<file path="src/rtl/program_sequencer_stk.sv">
// Program sequencer with a hardware call/return stack, pipeline hold and sticky stack-error flag.
// pm_addr is the combinational next fetch address; pc registers it every cycle.
module program_sequencer_stk #(
  parameter int ADDR_W      = 8,
  parameter int JMP_W       = 4,
  parameter int STACK_DEPTH = 4,
  localparam int DEPTH_W    = $clog2(STACK_DEPTH + 1)
) (
  input  logic               clk,
  input  logic               reset_n,
  input  logic               sync_reset,
  input  logic               hold,
  input  logic               jmp,
  input  logic               jmp_nz,
  input  logic               dont_jmp,
  input  logic               call,
  input  logic               ret,
  input  logic [JMP_W-1:0]   jmp_addr,
  output logic [ADDR_W-1:0]  pm_addr,
  output logic [ADDR_W-1:0]  pc,
  output logic [ADDR_W-1:0]  from_PS,
  output logic [DEPTH_W-1:0] stack_depth,
  output logic               stack_err
);

  localparam logic [DEPTH_W-1:0] FULL = DEPTH_W'(STACK_DEPTH);

  logic [ADDR_W-1:0]  r_pc;
  logic [DEPTH_W-1:0] r_depth;
  logic               r_err;
  logic [ADDR_W-1:0]  r_stack [STACK_DEPTH];

  logic [ADDR_W-1:0]  w_pcInc;
  logic [ADDR_W-1:0]  w_target;
  logic [ADDR_W-1:0]  w_top;
  logic               w_advance;
  logic               w_push;

  assign w_pcInc   = r_pc + ADDR_W'(1);
  assign w_target  = ADDR_W'(jmp_addr) << (ADDR_W - JMP_W);
  assign w_advance = !sync_reset && !hold;
  assign w_push    = w_advance && !ret && call && (r_depth != FULL);

  // Top of stack; an empty stack makes ret behave as a plain increment.
  always_comb begin
    w_top = w_pcInc;
    for (int i = 0; i < STACK_DEPTH; i++) begin
      if (r_depth == DEPTH_W'(i + 1)) w_top = r_stack[i];
    end
  end

  always_comb begin
    if (!reset_n)                          pm_addr = '0;
    else if (sync_reset)                   pm_addr = '0;
    else if (hold)                         pm_addr = r_pc;
    else if (ret)                          pm_addr = w_top;
    else if (call || jmp || (jmp_nz && !dont_jmp)) pm_addr = w_target;
    else                                   pm_addr = w_pcInc;
  end

  // Reset value of all ones makes the first fetch after release land on address 0.
  always_ff @(posedge clk or negedge reset_n) begin
    if (!reset_n) r_pc <= '1;
    else          r_pc <= pm_addr;
  end

  // ret outranks call, so a simultaneous call neither pushes nor flags an error.
  always_ff @(posedge clk or negedge reset_n) begin
    if (!reset_n) begin
      r_depth <= '0;
      r_err   <= 1'b0;
    end else if (sync_reset) begin
      r_depth <= '0;
      r_err   <= 1'b0;
    end else if (w_advance) begin
      if (ret) begin
        if (r_depth != '0) r_depth <= r_depth - DEPTH_W'(1);
        else               r_err   <= 1'b1;
      end else if (call) begin
        if (r_depth != FULL) r_depth <= r_depth + DEPTH_W'(1);
        else                 r_err   <= 1'b1;
      end
    end
  end

  always_ff @(posedge clk) begin
    if (w_push) begin
      for (int i = 0; i < STACK_DEPTH; i++) begin
        if (r_depth == DEPTH_W'(i)) r_stack[i] <= w_pcInc;
      end
    end
  end

  assign pc          = r_pc;
  assign from_PS     = r_pc;
  assign stack_depth = r_depth;
  assign stack_err   = r_err;

endmodule

</file>
<file path="config.mk">
export PLATFORM = ihp-sg13g2
export DESIGN_NAME = program_sequencer_stk
export DESIGN_NICKNAME = d
export VERILOG_FILES = /design/src/rtl/program_sequencer_stk.sv
export SDC_FILE = /design/constraint.sdc
export NUM_CORES = 1
export LEC_CHECK = 0
export ABC_AREA = 0
export BUFFER_PORTS_ARGS = -buffer_cell sg13g2_buf_2
export CORE_MARGIN = 30
export CORE_UTILIZATION = 46
export CTS_CLUSTER_DIAMETER = 80
export CTS_CLUSTER_SIZE = 4
export DETAILED_ROUTE_END_ITERATION = 8
export PLACE_DENSITY = 0.67
export SLEW_MARGIN = 20
export SYNTH_ARGS = -nofsm -noshare
export SYNTH_HDL_FRONTEND = slang
export SYNTH_SLANG_ARGS = --single-unit
export TNS_END_PERCENT = 30
</file>
<file path="constraint.sdc">
create_clock -name clk -period 2.7 [get_ports clk]
set_clock_uncertainty 0.1 [all_clocks]
set_input_delay 0.54 -clock clk [delete_from_list [all_inputs] [get_ports clk]]
set_output_delay 0.54 -clock clk [all_outputs]
set_load 0.02 [all_outputs]
</file>
<file path="ihp-sg13g2_excerpts/config.mk">
# Excerpt of ihp-sg13g2/config.mk
# A value set with ?= is a default, which the design's own settings replace.
export DONT_USE_CELLS += \
sg13g2_lgcp_1 \
sg13g2_sighold \
sg13g2_slgcp_1 \
sg13g2_dfrbp_2
export CORE_MARGIN ?= 17.5
export PLACE_DENSITY ?= 0.65
export MIN_ROUTING_LAYER    ?= Metal2
export MAX_ROUTING_LAYER    ?= Metal5
</file>
<file path="ihp-sg13g2_excerpts/tech.lef">
# Excerpt of ihp-sg13g2/lef/sg13g2_tech.lef
LAYER Metal2
  TYPE ROUTING ;
  DIRECTION VERTICAL ;
  PITCH 0.48 ;
  WIDTH 0.20 ;
END Metal2
LAYER Metal3
  TYPE ROUTING ;
  DIRECTION HORIZONTAL ;
  PITCH 0.42 ;
  WIDTH 0.20 ;
END Metal3
LAYER Metal4
  TYPE ROUTING ;
  DIRECTION VERTICAL ;
  PITCH 0.48 ;
  WIDTH 0.20 ;
END Metal4
LAYER Metal5
  TYPE ROUTING ;
  DIRECTION HORIZONTAL ;
  PITCH 0.42 ;
  WIDTH 0.20 ;
END Metal5
# Excerpt of ihp-sg13g2/lef/sg13g2_stdcell.lef
SITE CoreSite
  CLASS CORE ;
  SIZE 0.48 BY 3.78 ;
END CoreSite
</file>
<file path="ihp-sg13g2_excerpts/setRC.tcl">
# Excerpt of ihp-sg13g2/setRC.tcl
# Resistance in kohm and capacitance in pF, per um of wire. Final timing uses extracted values instead.
set_layer_rc -layer Metal2 -resistance 2.53519E-03 -capacitance 1.69121E-04
set_layer_rc -layer Metal3 -resistance 1.54329E-03 -capacitance 1.82832E-04
set_layer_rc -layer Metal4 -resistance 6.31424E-04 -capacitance 1.66454E-04
set_layer_rc -layer Metal5 -resistance 6.84051E-04 -capacitance 8.57431E-05
set_wire_rc -signal -resistance 2.07259E-03 -capacitance 1.73072E-04
set_wire_rc -clock -resistance 2.48603E-03 -capacitance 1.44812E-04
</file>
<file path="ihp-sg13g2_excerpts/cells.lib">
/* Parts of the Liberty data used for synthesis and timing (excerpt, values as in the source). It
   holds, for a selection of cell families, the type with the most total area after synthesis of run
   1. Some cells of the worst setup path after synthesis of run 1 are included. Some of that path's
   arcs have their delay table, with only the index points near the path's slews and loads. Where
   several tables fit an arc's edges, the slowest sets its delay; tables that set no delay on this
   path are left out. Further tables are examples, with their first few index points only. Other
   cells, attributes and tables are omitted. */
/* ihp-sg13g2/lib/sg13g2_stdcell_typ_1p20V_25C.lib */
library (sg13g2_stdcell_typ_1p20V_25C) {
  delay_model : table_lookup;
  capacitive_load_unit (1,pf);
  leakage_power_unit : "1pW";
  time_unit : "1ns";
  voltage_unit : "1V";
  nom_temperature : 25;
  nom_voltage : 1.2;
  operating_conditions (sg13g2_stdcell_typ_1p20V_25C) {
    process : 1;
    temperature : 25;
    voltage : 1.2;
  }
  lu_table_template (TIMING_DELAY_7x7ds1) {
    variable_1 : input_net_transition;
    variable_2 : total_output_net_capacitance;
  }
  power_lut_template (passive_POWER_7x1ds1) {
    variable_1 : input_transition_time;
  }
  cell (sg13g2_a21oi_1) {
    area : 9.072;
    cell_leakage_power : 114.477;
    pin (Y) {
      direction : "output";
      function : "!((A1*A2)+B1)";
    }
    pin (A1) {
      direction : "input";
      capacitance : 0.00301392;
    }
    pin (A2) {
      direction : "input";
      capacitance : 0.00304949;
    }
    pin (B1) {
      direction : "input";
      capacitance : 0.00287829;
    }
  }
  cell (sg13g2_a221oi_1) {
    area : 14.5152;
    pin (Y) {
      direction : "output";
      function : "!((A1*A2)+(B1*B2)+C1)";
      timing () {
        related_pin : "B2";
        timing_sense : negative_unate;
        timing_type : combinational;
        when : "(A1 * !A2 * B1 * !C1)";
        cell_rise (TIMING_DELAY_7x7ds1) {
          index_1 ("0.0186, 0.0966");
          index_2 ("0.001, 0.0234, 0.039");
          values ( \
            "0.107336, 0.3069, 0.444153", \
            "0.136267, 0.33759, 0.475176" \
          );
        }
      }
    }
    pin (A1) {
      direction : "input";
      capacitance : 0.00296655;
    }
    pin (A2) {
      direction : "input";
      capacitance : 0.00300247;
    }
    pin (B1) {
      direction : "input";
      capacitance : 0.00292453;
    }
    pin (B2) {
      direction : "input";
      capacitance : 0.00302059;
    }
    pin (C1) {
      direction : "input";
      capacitance : 0.0028559;
    }
  }
  cell (sg13g2_and2_1) {
    area : 9.072;
    pin (X) {
      direction : "output";
      function : "(A*B)";
      timing () {
        related_pin : "B";
        timing_sense : positive_unate;
        timing_type : combinational;
        cell_fall (TIMING_DELAY_7x7ds1) {
          index_1 ("0.0186, 0.0966, 0.174");
          index_2 ("0.001, 0.0234, 0.039");
          values ( \
            "0.0614448, 0.117965, 0.153018", \
            "0.0973659, 0.155017, 0.190214", \
            "0.120862, 0.179861, 0.215178" \
          );
        }
      }
    }
    pin (A) {
      direction : "input";
      capacitance : 0.00254256;
    }
    pin (B) {
      direction : "input";
      capacitance : 0.00253612;
    }
  }
  cell (sg13g2_buf_1) {
    area : 7.2576;
    pin (X) {
      direction : "output";
      function : "A";
      timing () {
        related_pin : "A";
        timing_sense : positive_unate;
        timing_type : combinational;
        cell_fall (TIMING_DELAY_7x7ds1) {
          index_1 ("0.0186, 0.0966");
          index_2 ("0.001, 0.0234, 0.039");
          values ( \
            "0.0526983, 0.107891, 0.142774", \
            "0.0854813, 0.142136, 0.177085" \
          );
        }
      }
    }
    pin (A) {
      direction : "input";
      capacitance : 0.00226339;
    }
  }
  cell (sg13g2_dfrbpq_1) {
    area : 48.9888;
    cell_leakage_power : 510.516;
    pin (Q) {
      direction : "output";
      function : "IQ";
    }
    pin (CLK) {
      direction : "input";
      capacitance : 0.00276968;
      internal_power () {
        rise_power (passive_POWER_7x1ds1) {
          index_1 ("0.0186, 0.0966");
          values ( \
            "0.0110468, 0.0106605" \
          );
        }
      }
    }
    pin (D) {
      direction : "input";
      capacitance : 0.00141962;
    }
    pin (RESET_B) {
      direction : "input";
      capacitance : 0.00508666;
    }
    ff (IQ,IQN) {
      clear : "RESET_B'";
      clocked_on : "CLK";
      next_state : "D";
    }
  }
  cell (sg13g2_mux2_1) {
    area : 18.144;
    cell_leakage_power : 246.339;
    pin (X) {
      direction : "output";
      function : "(!S*A0)+(S*A1)";
    }
    pin (A0) {
      direction : "input";
      capacitance : 0.00278055;
    }
    pin (A1) {
      direction : "input";
      capacitance : 0.00288461;
    }
    pin (S) {
      direction : "input";
      capacitance : 0.00505031;
    }
  }
  cell (sg13g2_nor3_2) {
    area : 16.3296;
    pin (Y) {
      direction : "output";
      function : "!(A+B+C)";
      timing () {
        related_pin : "B";
        timing_sense : negative_unate;
        timing_type : combinational;
        cell_rise (TIMING_DELAY_7x7ds1) {
          index_1 ("0.0186, 0.0966");
          index_2 ("0.001, 0.0468, 0.078");
          values ( \
            "0.0646975, 0.269395, 0.406645", \
            "0.0892436, 0.298488, 0.43628" \
          );
        }
      }
    }
    pin (A) {
      direction : "input";
      capacitance : 0.00575969;
    }
    pin (B) {
      direction : "input";
      capacitance : 0.0057518;
    }
    pin (C) {
      direction : "input";
      capacitance : 0.00557185;
    }
  }
  cell (sg13g2_o21ai_1) {
    area : 9.072;
    cell_leakage_power : 126.64;
    pin (Y) {
      direction : "output";
      function : "!((A1+A2)*B1)";
    }
    pin (A1) {
      direction : "input";
      capacitance : 0.00337155;
    }
    pin (A2) {
      direction : "input";
      capacitance : 0.0033406;
    }
    pin (B1) {
      direction : "input";
      capacitance : 0.00320963;
    }
  }
  cell (sg13g2_or2_1) {
    area : 9.072;
    pin (X) {
      direction : "output";
      function : "(A+B)";
      timing () {
        related_pin : "A";
        timing_sense : positive_unate;
        timing_type : combinational;
        cell_fall (TIMING_DELAY_7x7ds1) {
          index_1 ("0.0186, 0.0966");
          index_2 ("0.001, 0.0234");
          values ( \
            "0.0927283, 0.157376", \
            "0.122088, 0.187558" \
          );
        }
      }
    }
    pin (A) {
      direction : "input";
      capacitance : 0.00246875;
    }
    pin (B) {
      direction : "input";
      capacitance : 0.00229712;
    }
  }
}
</file>
The excerpt's cells in the synthesized netlist of run 1
{"lib_cell": "dfrbpq_1", "count": 44, "area_um2": 2155.5}
{"lib_cell": "mux2_1", "count": 32, "area_um2": 580.6}
{"lib_cell": "o21ai_1", "count": 29, "area_um2": 263.1}
{"lib_cell": "a21oi_1", "count": 19, "area_um2": 172.4}
{"lib_cell": "a221oi_1", "count": 11, "area_um2": 159.7}
{"lib_cell": "buf_1", "count": 15, "area_um2": 108.9}
{"lib_cell": "and2_1", "count": 7, "area_um2": 63.5}
{"lib_cell": "or2_1", "count": 5, "area_um2": 45.4}
{"lib_cell": "nor3_2", "count": 2, "area_um2": 32.7}
{"lib_cell": "other types (22)", "count": 147, "area_um2": 1427.6}
{"lib_cell": "total", "count": 311, "area_um2": 5009.2}

Worst setup path after synthesis of run 1, arc by arc
No wires, ideal clock.
{"block": "synth_launch", "path_type": "input -> output", "input_arrival_ns": 0.5400}
{"lib_cell": "or2_1", "pins": "A -> X", "edge_in_out": "fall -> fall", "in_slew_ns": 0.0000, "fanout": 1, "load_cap_pF": 0.0022, "arc_delay_ns": 0.0893, "t_out_ns": 0.6293}
{"lib_cell": "buf_1", "pins": "A -> X", "edge_in_out": "fall -> fall", "in_slew_ns": 0.0255, "fanout": 5, "load_cap_pF": 0.0170, "arc_delay_ns": 0.0950, "t_out_ns": 0.7243}
{"lib_cell": "nor3_2", "pins": "B -> Y", "edge_in_out": "fall -> rise", "in_slew_ns": 0.0611, "fanout": 7, "load_cap_pF": 0.0213, "arc_delay_ns": 0.1698, "t_out_ns": 0.8941}
{"lib_cell": "a22oi_1", "pins": "A2 -> Y", "edge_in_out": "rise -> fall", "in_slew_ns": 0.1707, "fanout": 2, "load_cap_pF": 0.0053, "arc_delay_ns": 0.1203, "t_out_ns": 1.0144}
{"lib_cell": "and2_1", "pins": "B -> X", "edge_in_out": "fall -> fall", "in_slew_ns": 0.0772, "fanout": 1, "load_cap_pF": 0.0030, "arc_delay_ns": 0.0934, "t_out_ns": 1.1078}
{"lib_cell": "a221oi_1", "pins": "B2 -> Y", "edge_in_out": "fall -> rise", "in_slew_ns": 0.0232, "fanout": 1, "load_cap_pF": 0.0200, "arc_delay_ns": 0.2784, "t_out_ns": 1.3862}
{"block": "synth_capture", "arrival_ns": 1.3862, "t_required_ns": 2.0600, "setup_slack_ns": 0.6738}

==> results.cfg, run 1 <==
[synthesis]
ys_seq_area_frac = 0.430
synth_mux_area_frac = 0.132
synth_xor_area_frac = 0.0319
syn_inst = 311
synth_compound_area_frac = 0.166
synth_comb_area_leader = simple AND/OR/NAND/NOR gates
avgSynthCellArea_um2 = 16.1
synth-simple-area-share = 0.170
syn_area_mm2 = 0.00501
yosysWarnings = 1
ys_seq_elements = 44
ys_types = 31

[floorplanning]
die_w_um = 164
die_h_um = 164
rows = 27
dieArea_mm2 = 0.0270
io_pins = 41
n_tap_cell = 0
core_mm2 = 0.0106
initial_core_util = 0.473

[route]
first_pass_iters = 4
drt_iter0_markers = 144
post_drt_via_cell_ratio = 6.30
drtAntennaViolNets = 0
drt-wirelength-per-cell_um = 28.6
drcViolationCount = 0
drt_wl_total_um = 11200
vias = 2465

[cts]
clk_pin_slew_worst_paths_ns = 0.04
cts_buffer_depth = 2
htreeDepth = 3
cts_buffers = 9
clockRootBuffer = buf_4
cts_sinks = 44
cts_tree = done
holdBufCountCts = 0
cts_setup_buffers = 0
clock_latency_ns = 0.23
cts_resized = 0

[worst_setup_path]
ff2ff_setup_slack_ns = 0.93
cp.required_ns = 2.06
slowest_delay_ns = 0.32
r2r-end = r_stack[1][0]$_DFFE_PP_
reg2reg_depth = 7
worst-setup-path-type = reg2out
end_kind = primary output
path_max_fanout = 8
timing.rr.start = stack_depth[2]$_DFFE_PN0P_
path_cells = nor4_2 -> a21oi_1 -> nor2_1 -> a21oi_1 -> o21ai_1 -> buf_2
slowest_stage = nor4_2
worst_path_most_repeated_cell = a21oi_1
cp.arrival_ns = 1.66
cp-start-kind = register

[placed_design]
place_area_mm2 = 0.00553
gp_congestion = 0.485
portBuffers = 40
dp_hpwl_um = 8780
place_ws_ns = 0.486

[global_routing]
grt_pass1_wl_um = 16900
globalRoute.totalOverflow = 0
grt_pass1_vias = 2489
grt_util_all_layers = 0.0570
grt_max_degree = 9
antenna_found_initial = 0

[status]
status = complete, no violations

[run]
maxCapViolations = 0

[hold_path]
min-delay-start = stack_err$_DFFE_PN0P_
holdCritPathClass = reg2reg
hold_end = stack_err$_DFFE_PN0P_
holdPathStages = 2

[cells_and_area]
fin_nets = 402
layout-drive-gt1-share = 0.146
post-route-util = 0.537
final_area_mm2 = 0.00568
diodes = 0
final_common_cell = dfrbpq_1
syn_to_final_growth_pct = 13.4
layout_common_cells = dfrbpq_1, buf_2, mux2_1, tiehi, o21ai_1

[power_and_ir_drop]
power-per-cell-area_mw_per_mm2 = 250
vdd_ir_drop_max_uv = 3360
combPwrFrac = 0.137
p_seq_frac = 0.665
leakage_nw = 328
p_int_mw = 1.14
clkPwrFrac = 0.198
switching_share = 0.200
p_sw_uw = 284

[sta]
hold_violations = 0
post-route-period-util = 0.853
slew_headroom = 0.872
drv_slew = 0
fmax_mhz = 434
tns_ns = 0
drv_fanout = 0
worst_hold_slack_ns = 0.186
worst_slew_pin_slew_ns = 0.320
min_period_ns = 2.30
rsz0062_at_grt = no
final.setup.worst_slack_ns = 0.396
setup_violations = 0
state kept, by name, indices dropped and copies added (netlist names):
name         flops
from_PS          8
r_stack         32
stack_err        1
stack_depth      3
synth_stat cells:
| library cell | count | area, um^2 |
|---|---|---|
| dfrbpq_1 | 44 | 2160 |
| mux2_1 | 32 | 581 |
| o21ai_1 | 29 | 263 |
| a21oi_1 | 19 | 172 |
| inv_1 | 19 | 103 |
| nor2_1 | 18 | 131 |
| buf_1 | 15 | 109 |
| nor2b_1 | 14 | 127 |
| buf_2 | 12 | 109 |
| a21o_1 | 11 | 140 |
| a221oi_1 | 11 | 160 |
| nand2_1 | 11 | 79.8 |
| nor3_1 | 11 | 99.8 |
| xnor2_1 | 10 | 145 |
| a22oi_1 | 9 | 97.6 |
| and2_1 | 7 | 63.5 |
| nand2b_1 | 7 | 63.5 |
| nand3_1 | 5 | 45.4 |
| nor4_1 | 5 | 54.4 |
| or2_1 | 5 | 45.4 |
| mux2_2 | 4 | 79.8 |
| and3_1 | 2 | 25.4 |
| nand4_1 | 2 | 21.8 |
| nor3_2 | 2 | 32.7 |
| buf_8 | 1 | 23.6 |
| nor2_2 | 1 | 10.9 |
| nor4_2 | 1 | 21.8 |
| or3_1 | 1 | 12.7 |
| or4_1 | 1 | 14.5 |
| tiehi | 1 | 7.26 |
| xor2_1 | 1 | 14.5 |
worst max-delay path: cells and delay by family (launching register included):
kind,cells,cell delay (ns)
AO/OA/AOI/OAI,3,0.40
buffers and inverters,1,0.13
flip-flops,1,0.29
AND/OR/NAND/NOR,2,0.61
area by class of cell:
type                    instances  area (um^2)
clock buffers                   9          131
inverters                      19          103
multi-input cells             219         2500
repair buffers                 64          537
tie cells                      32          232
flip-flops and latches         44         2160
fillers                       614         4900
clock inverters                 4         21.8
kinds of logic after synthesis:
family,after synthesis
flip-flops,44
AND/OR/NAND/NOR,93
AO/OA/AOI/OAI,79
buffers and inverters,47
multiplexers,36
XOR/XNOR,11
other,1
routing by layer:
metal	track usage	vias to the layer above	routed length, um
Metal5	0	-	0
Metal4	0.000675	0	609
Metal3	0.0900	86	4830
Metal2	0.143	1131	5760
Metal1	-	1248	-
stage by stage:
step,cells,total power [mW]
floorplan,342,1.09
global placement,378,1.15
detailed placement,378,1.15
CTS,391,1.43
global route,391,1.47
finish,391,1.42
power by group through the flow:
stage | sequential [mW] | clock (mW) | combinational (mW)
final | 0.945 | 0.281 | 0.195
after global routing | 0.948 | 0.309 | 0.215
after CTS | 0.944 | 0.290 | 0.195
after detailed placement | 0.956 | 0 | 0.194
after global placement | 0.955 | 0 | 0.193
after floorplan | 0.953 | 0 | 0.140
how the worst max path moves through the flow:
stage	slack, ns	endpoint	cells after the start	start
5_1_grt	0.23	pm_addr[7]	6	from_PS[1]$_DFF_PN1_
3_5_place_dp	0.49	pm_addr[0]	7	call
4_1_cts	0.39	pm_addr[7]	6	from_PS[1]$_DFF_PN1_
3_3_place_gp	0.53	pm_addr[0]	7	call
6_report	0.40	pm_addr[7]	6	from_PS[1]$_DFF_PN1_
2_1_floorplan	0.67	pm_addr[0]	6	call
Power figures use the tool's default switching activity.
==> inputs of run 2 (changes only) <==
--- a/config.mk
+++ b/config.mk
@@ -5,7 +5,7 @@
 export SDC_FILE = /design/constraint.sdc
 export NUM_CORES = 1
 export LEC_CHECK = 0
-export ABC_AREA = 0
+export ABC_AREA = 1
 export BUFFER_PORTS_ARGS = -buffer_cell sg13g2_buf_2
 export CORE_MARGIN = 30
 export CORE_UTILIZATION = 46
==> results.cfg, run 2 <==
[cells_and_area]
layout-drive-gt1-share = 0.193
layout_common_cells = a21oi_1, inv_1, dfrbpq_1
post-route-util = 0.539
syn_to_final_growth_pct = 13.8
fin_nets = 416
largest_reg_flops = 32
largest_register = r_stack
diodes = 0
final_common_cell = a21oi_1

[global_routing]
grt_pass1_wl_um = 14700
top_usage_layer = Metal2
grt_util_all_layers = 0.0509
use_metal4 = 0
grt_pass1_vias = 2249
antenna_found_initial = 0
grt_max_degree = 9
globalRoute.totalOverflow = 0
metal3_usage = 0.0788
grt.metal2_usage = 0.130

[worst_setup_path]
critPathLaunch = jmp_nz
path_max_fanout = 5
cp-start-kind = input pin
ff2ff_setup_slack_ns = 1.09
cp.arrival_ns = 1.63
slowest_delay_ns = 0.24
end_kind = primary output
timing.rr.start = stack_depth[1]$_DFFE_PN0P_
r2r-end = r_stack[2][1]$_DFFE_PP_
path_cells = buf_2 -> nor2b_1 -> nor3_2 -> inv_1 -> nor2_1 -> a21oi_1 -> a21oi_1 -> buf_2
reg2reg_depth = 8
cp.required_ns = 2.06
worst-setup-path-type = in2out
slowest_stage = nor2_1
critical_path.endpoint = pm_addr[1]

[synthesis]
netlist_top_cells_area = dfrbpq_1, a21oi_1, o21ai_1
ys_seq_area_frac = 0.464
netlist_top_cells_count = a21oi_1, dfrbpq_1, inv_1
synth_top_cell_by_area = dfrbpq_1
yosysWarnings = 1
synth_top_area_frac = 0.464
syn_area_mm2 = 0.00465
synth_compound_area_frac = 0.204
ys_types = 30
syn_inst = 325
synth_top_flop_cell = dfrbpq_1
synth_comb_area_leader = compound AO/OA/AOI/OAI gates
synth_xor_area_frac = 0.0156
synth_mux_area_frac = 0.0234
synth-simple-area-share = 0.187
avgSynthCellArea_um2 = 14.3
ys_seq_elements = 44
yosysMostFrequentCell = a21oi_1

[sta]
worst_slew_pin_slew_ns = 0.256
setup_violations = 0
fmax_mhz = 441
drv_fanout = 0
tns_ns = 0
min_period_ns = 2.27
drv_slew = 0
rsz0062_at_grt = no
slew_headroom = 0.898
hold_violations = 0
post-route-period-util = 0.840

[route]
drt_wl_total_um = 9560
first_pass_iters = 4
drtAntennaViolNets = 0
post_drt_via_cell_ratio = 5.55
drt_iter0_markers = 131
drt-wirelength-per-cell_um = 23.6
drcViolationCount = 0
vias = 2248

[status]
status = complete, no violations

[floorplanning]
die_h_um = 161
die_w_um = 161
core_mm2 = 0.00981
initial_core_util = 0.474
rows = 26
io_pins = 41
n_tap_cell = 0
dieArea_mm2 = 0.0258

[power_and_ir_drop]
vdd_ir_drop_max_uv = 2650
power-per-cell-area_mw_per_mm2 = 365
leakage_nw = 301
total_power_mw = 1.93

[cts]
clk_pin_slew_worst_paths_ns = 0.05
cts_resized = 0
holdBufCountCts = 0
cts_buffer_depth = 2
clockRootBuffer = buf_4
cts_sinks = 44
cts_setup_buffers = 0
cts_tree = done
clock_latency_ns = 0.23
htreeDepth = 3
cts_buffers = 9

[hold_path]
holdCritPathClass = reg2reg

[run]
maxCapViolations = 0

[placed_design]
dp_hpwl_um = 7650
gp_congestion = 0.503
portBuffers = 40
run 2: cell count changes after synthesis, moves of 10 or more:
cell	previous run	this run
nand2_2	0	10
mux2_1	32	6
inv_1	19	44
a221oi_1	11	0
o21ai_1	29	39
nor2b_1	14	2
a21oi_1	19	57
a21o_1	11	1
nand2_1	11	42
run 2: worst min-delay path by stage:
stage,start,end,slack (ns),cells past startpoint
3_5_place_dp,r_stack[0][4]$_DFFE_PP_,r_stack[0][4]$_DFFE_PP_,0.18,2
3_3_place_gp,r_stack[0][4]$_DFFE_PP_,r_stack[0][4]$_DFFE_PP_,0.18,2
5_1_grt,r_stack[0][4]$_DFFE_PP_,r_stack[0][4]$_DFFE_PP_,0.22,2
4_1_cts,r_stack[0][4]$_DFFE_PP_,r_stack[0][4]$_DFFE_PP_,0.20,2
6_report,stack_err$_DFFE_PN0P_,stack_err$_DFFE_PN0P_,0.19,2
2_1_floorplan,r_stack[0][4]$_DFFE_PP_,r_stack[0][4]$_DFFE_PP_,0.17,2
run 2: area by class of cell:
type	instances	area (um^2)
clock inverters	4	21.8
multi-input cells	212	2000
repair buffers	56	479
clock buffers	9	131
tie cells	32	232
fillers	589	4520
inverters	48	272
flip-flops and latches	44	2160
run 2: critical path, delay by kind of cell:
family / cells / cell delay, ns
buffers and inverters: 3 / 0.33
AO/OA/AOI/OAI: 2 / 0.26
AND/OR/NAND/NOR: 3 / 0.49
run 2: routing by layer:
metal   up-vias  share of wire  routed length, um
Metal1     1215              -                  -
Metal2      993           0.55               5230
Metal3       40           0.43               4110
Metal4        0          0.022                210
Metal5        -              0                  0
run 2: kinds of logic (layout without fill, tap and decap cells):
kind of cell / after synthesis / count (layout)
mux: 6 / 6
buf+inv: 68 / 117
other cells: 1 / 32
compound gates: 102 / 102
xor+xnor: 5 / 5
flops: 44 / 44
simple gates: 99 / 99
run 2: stage by stage:
| step | hold slack (ns) | std cells | setup slack (ns) | cell area (um^2) |
|---|---|---|---|---|
| floorplan | 0.169 | 356 | 0.816 | 4870 |
| global placement | 0.181 | 392 | 0.543 | 5140 |
| detailed placement | 0.184 | 392 | 0.461 | 5140 |
| CTS | 0.197 | 405 | 0.455 | 5290 |
| global route | 0.222 | 405 | 0.320 | 5290 |
| finish | 0.195 | 405 | 0.432 | 5290 |
run 2: report_power, final:
part	internal, mW	switching (mW)	total, mW
clock	0.127	0.152	0.280
combinational	0.176	0.300	0.475
sequential	1.12	0.0595	1.18
total	1.42	0.512	1.93
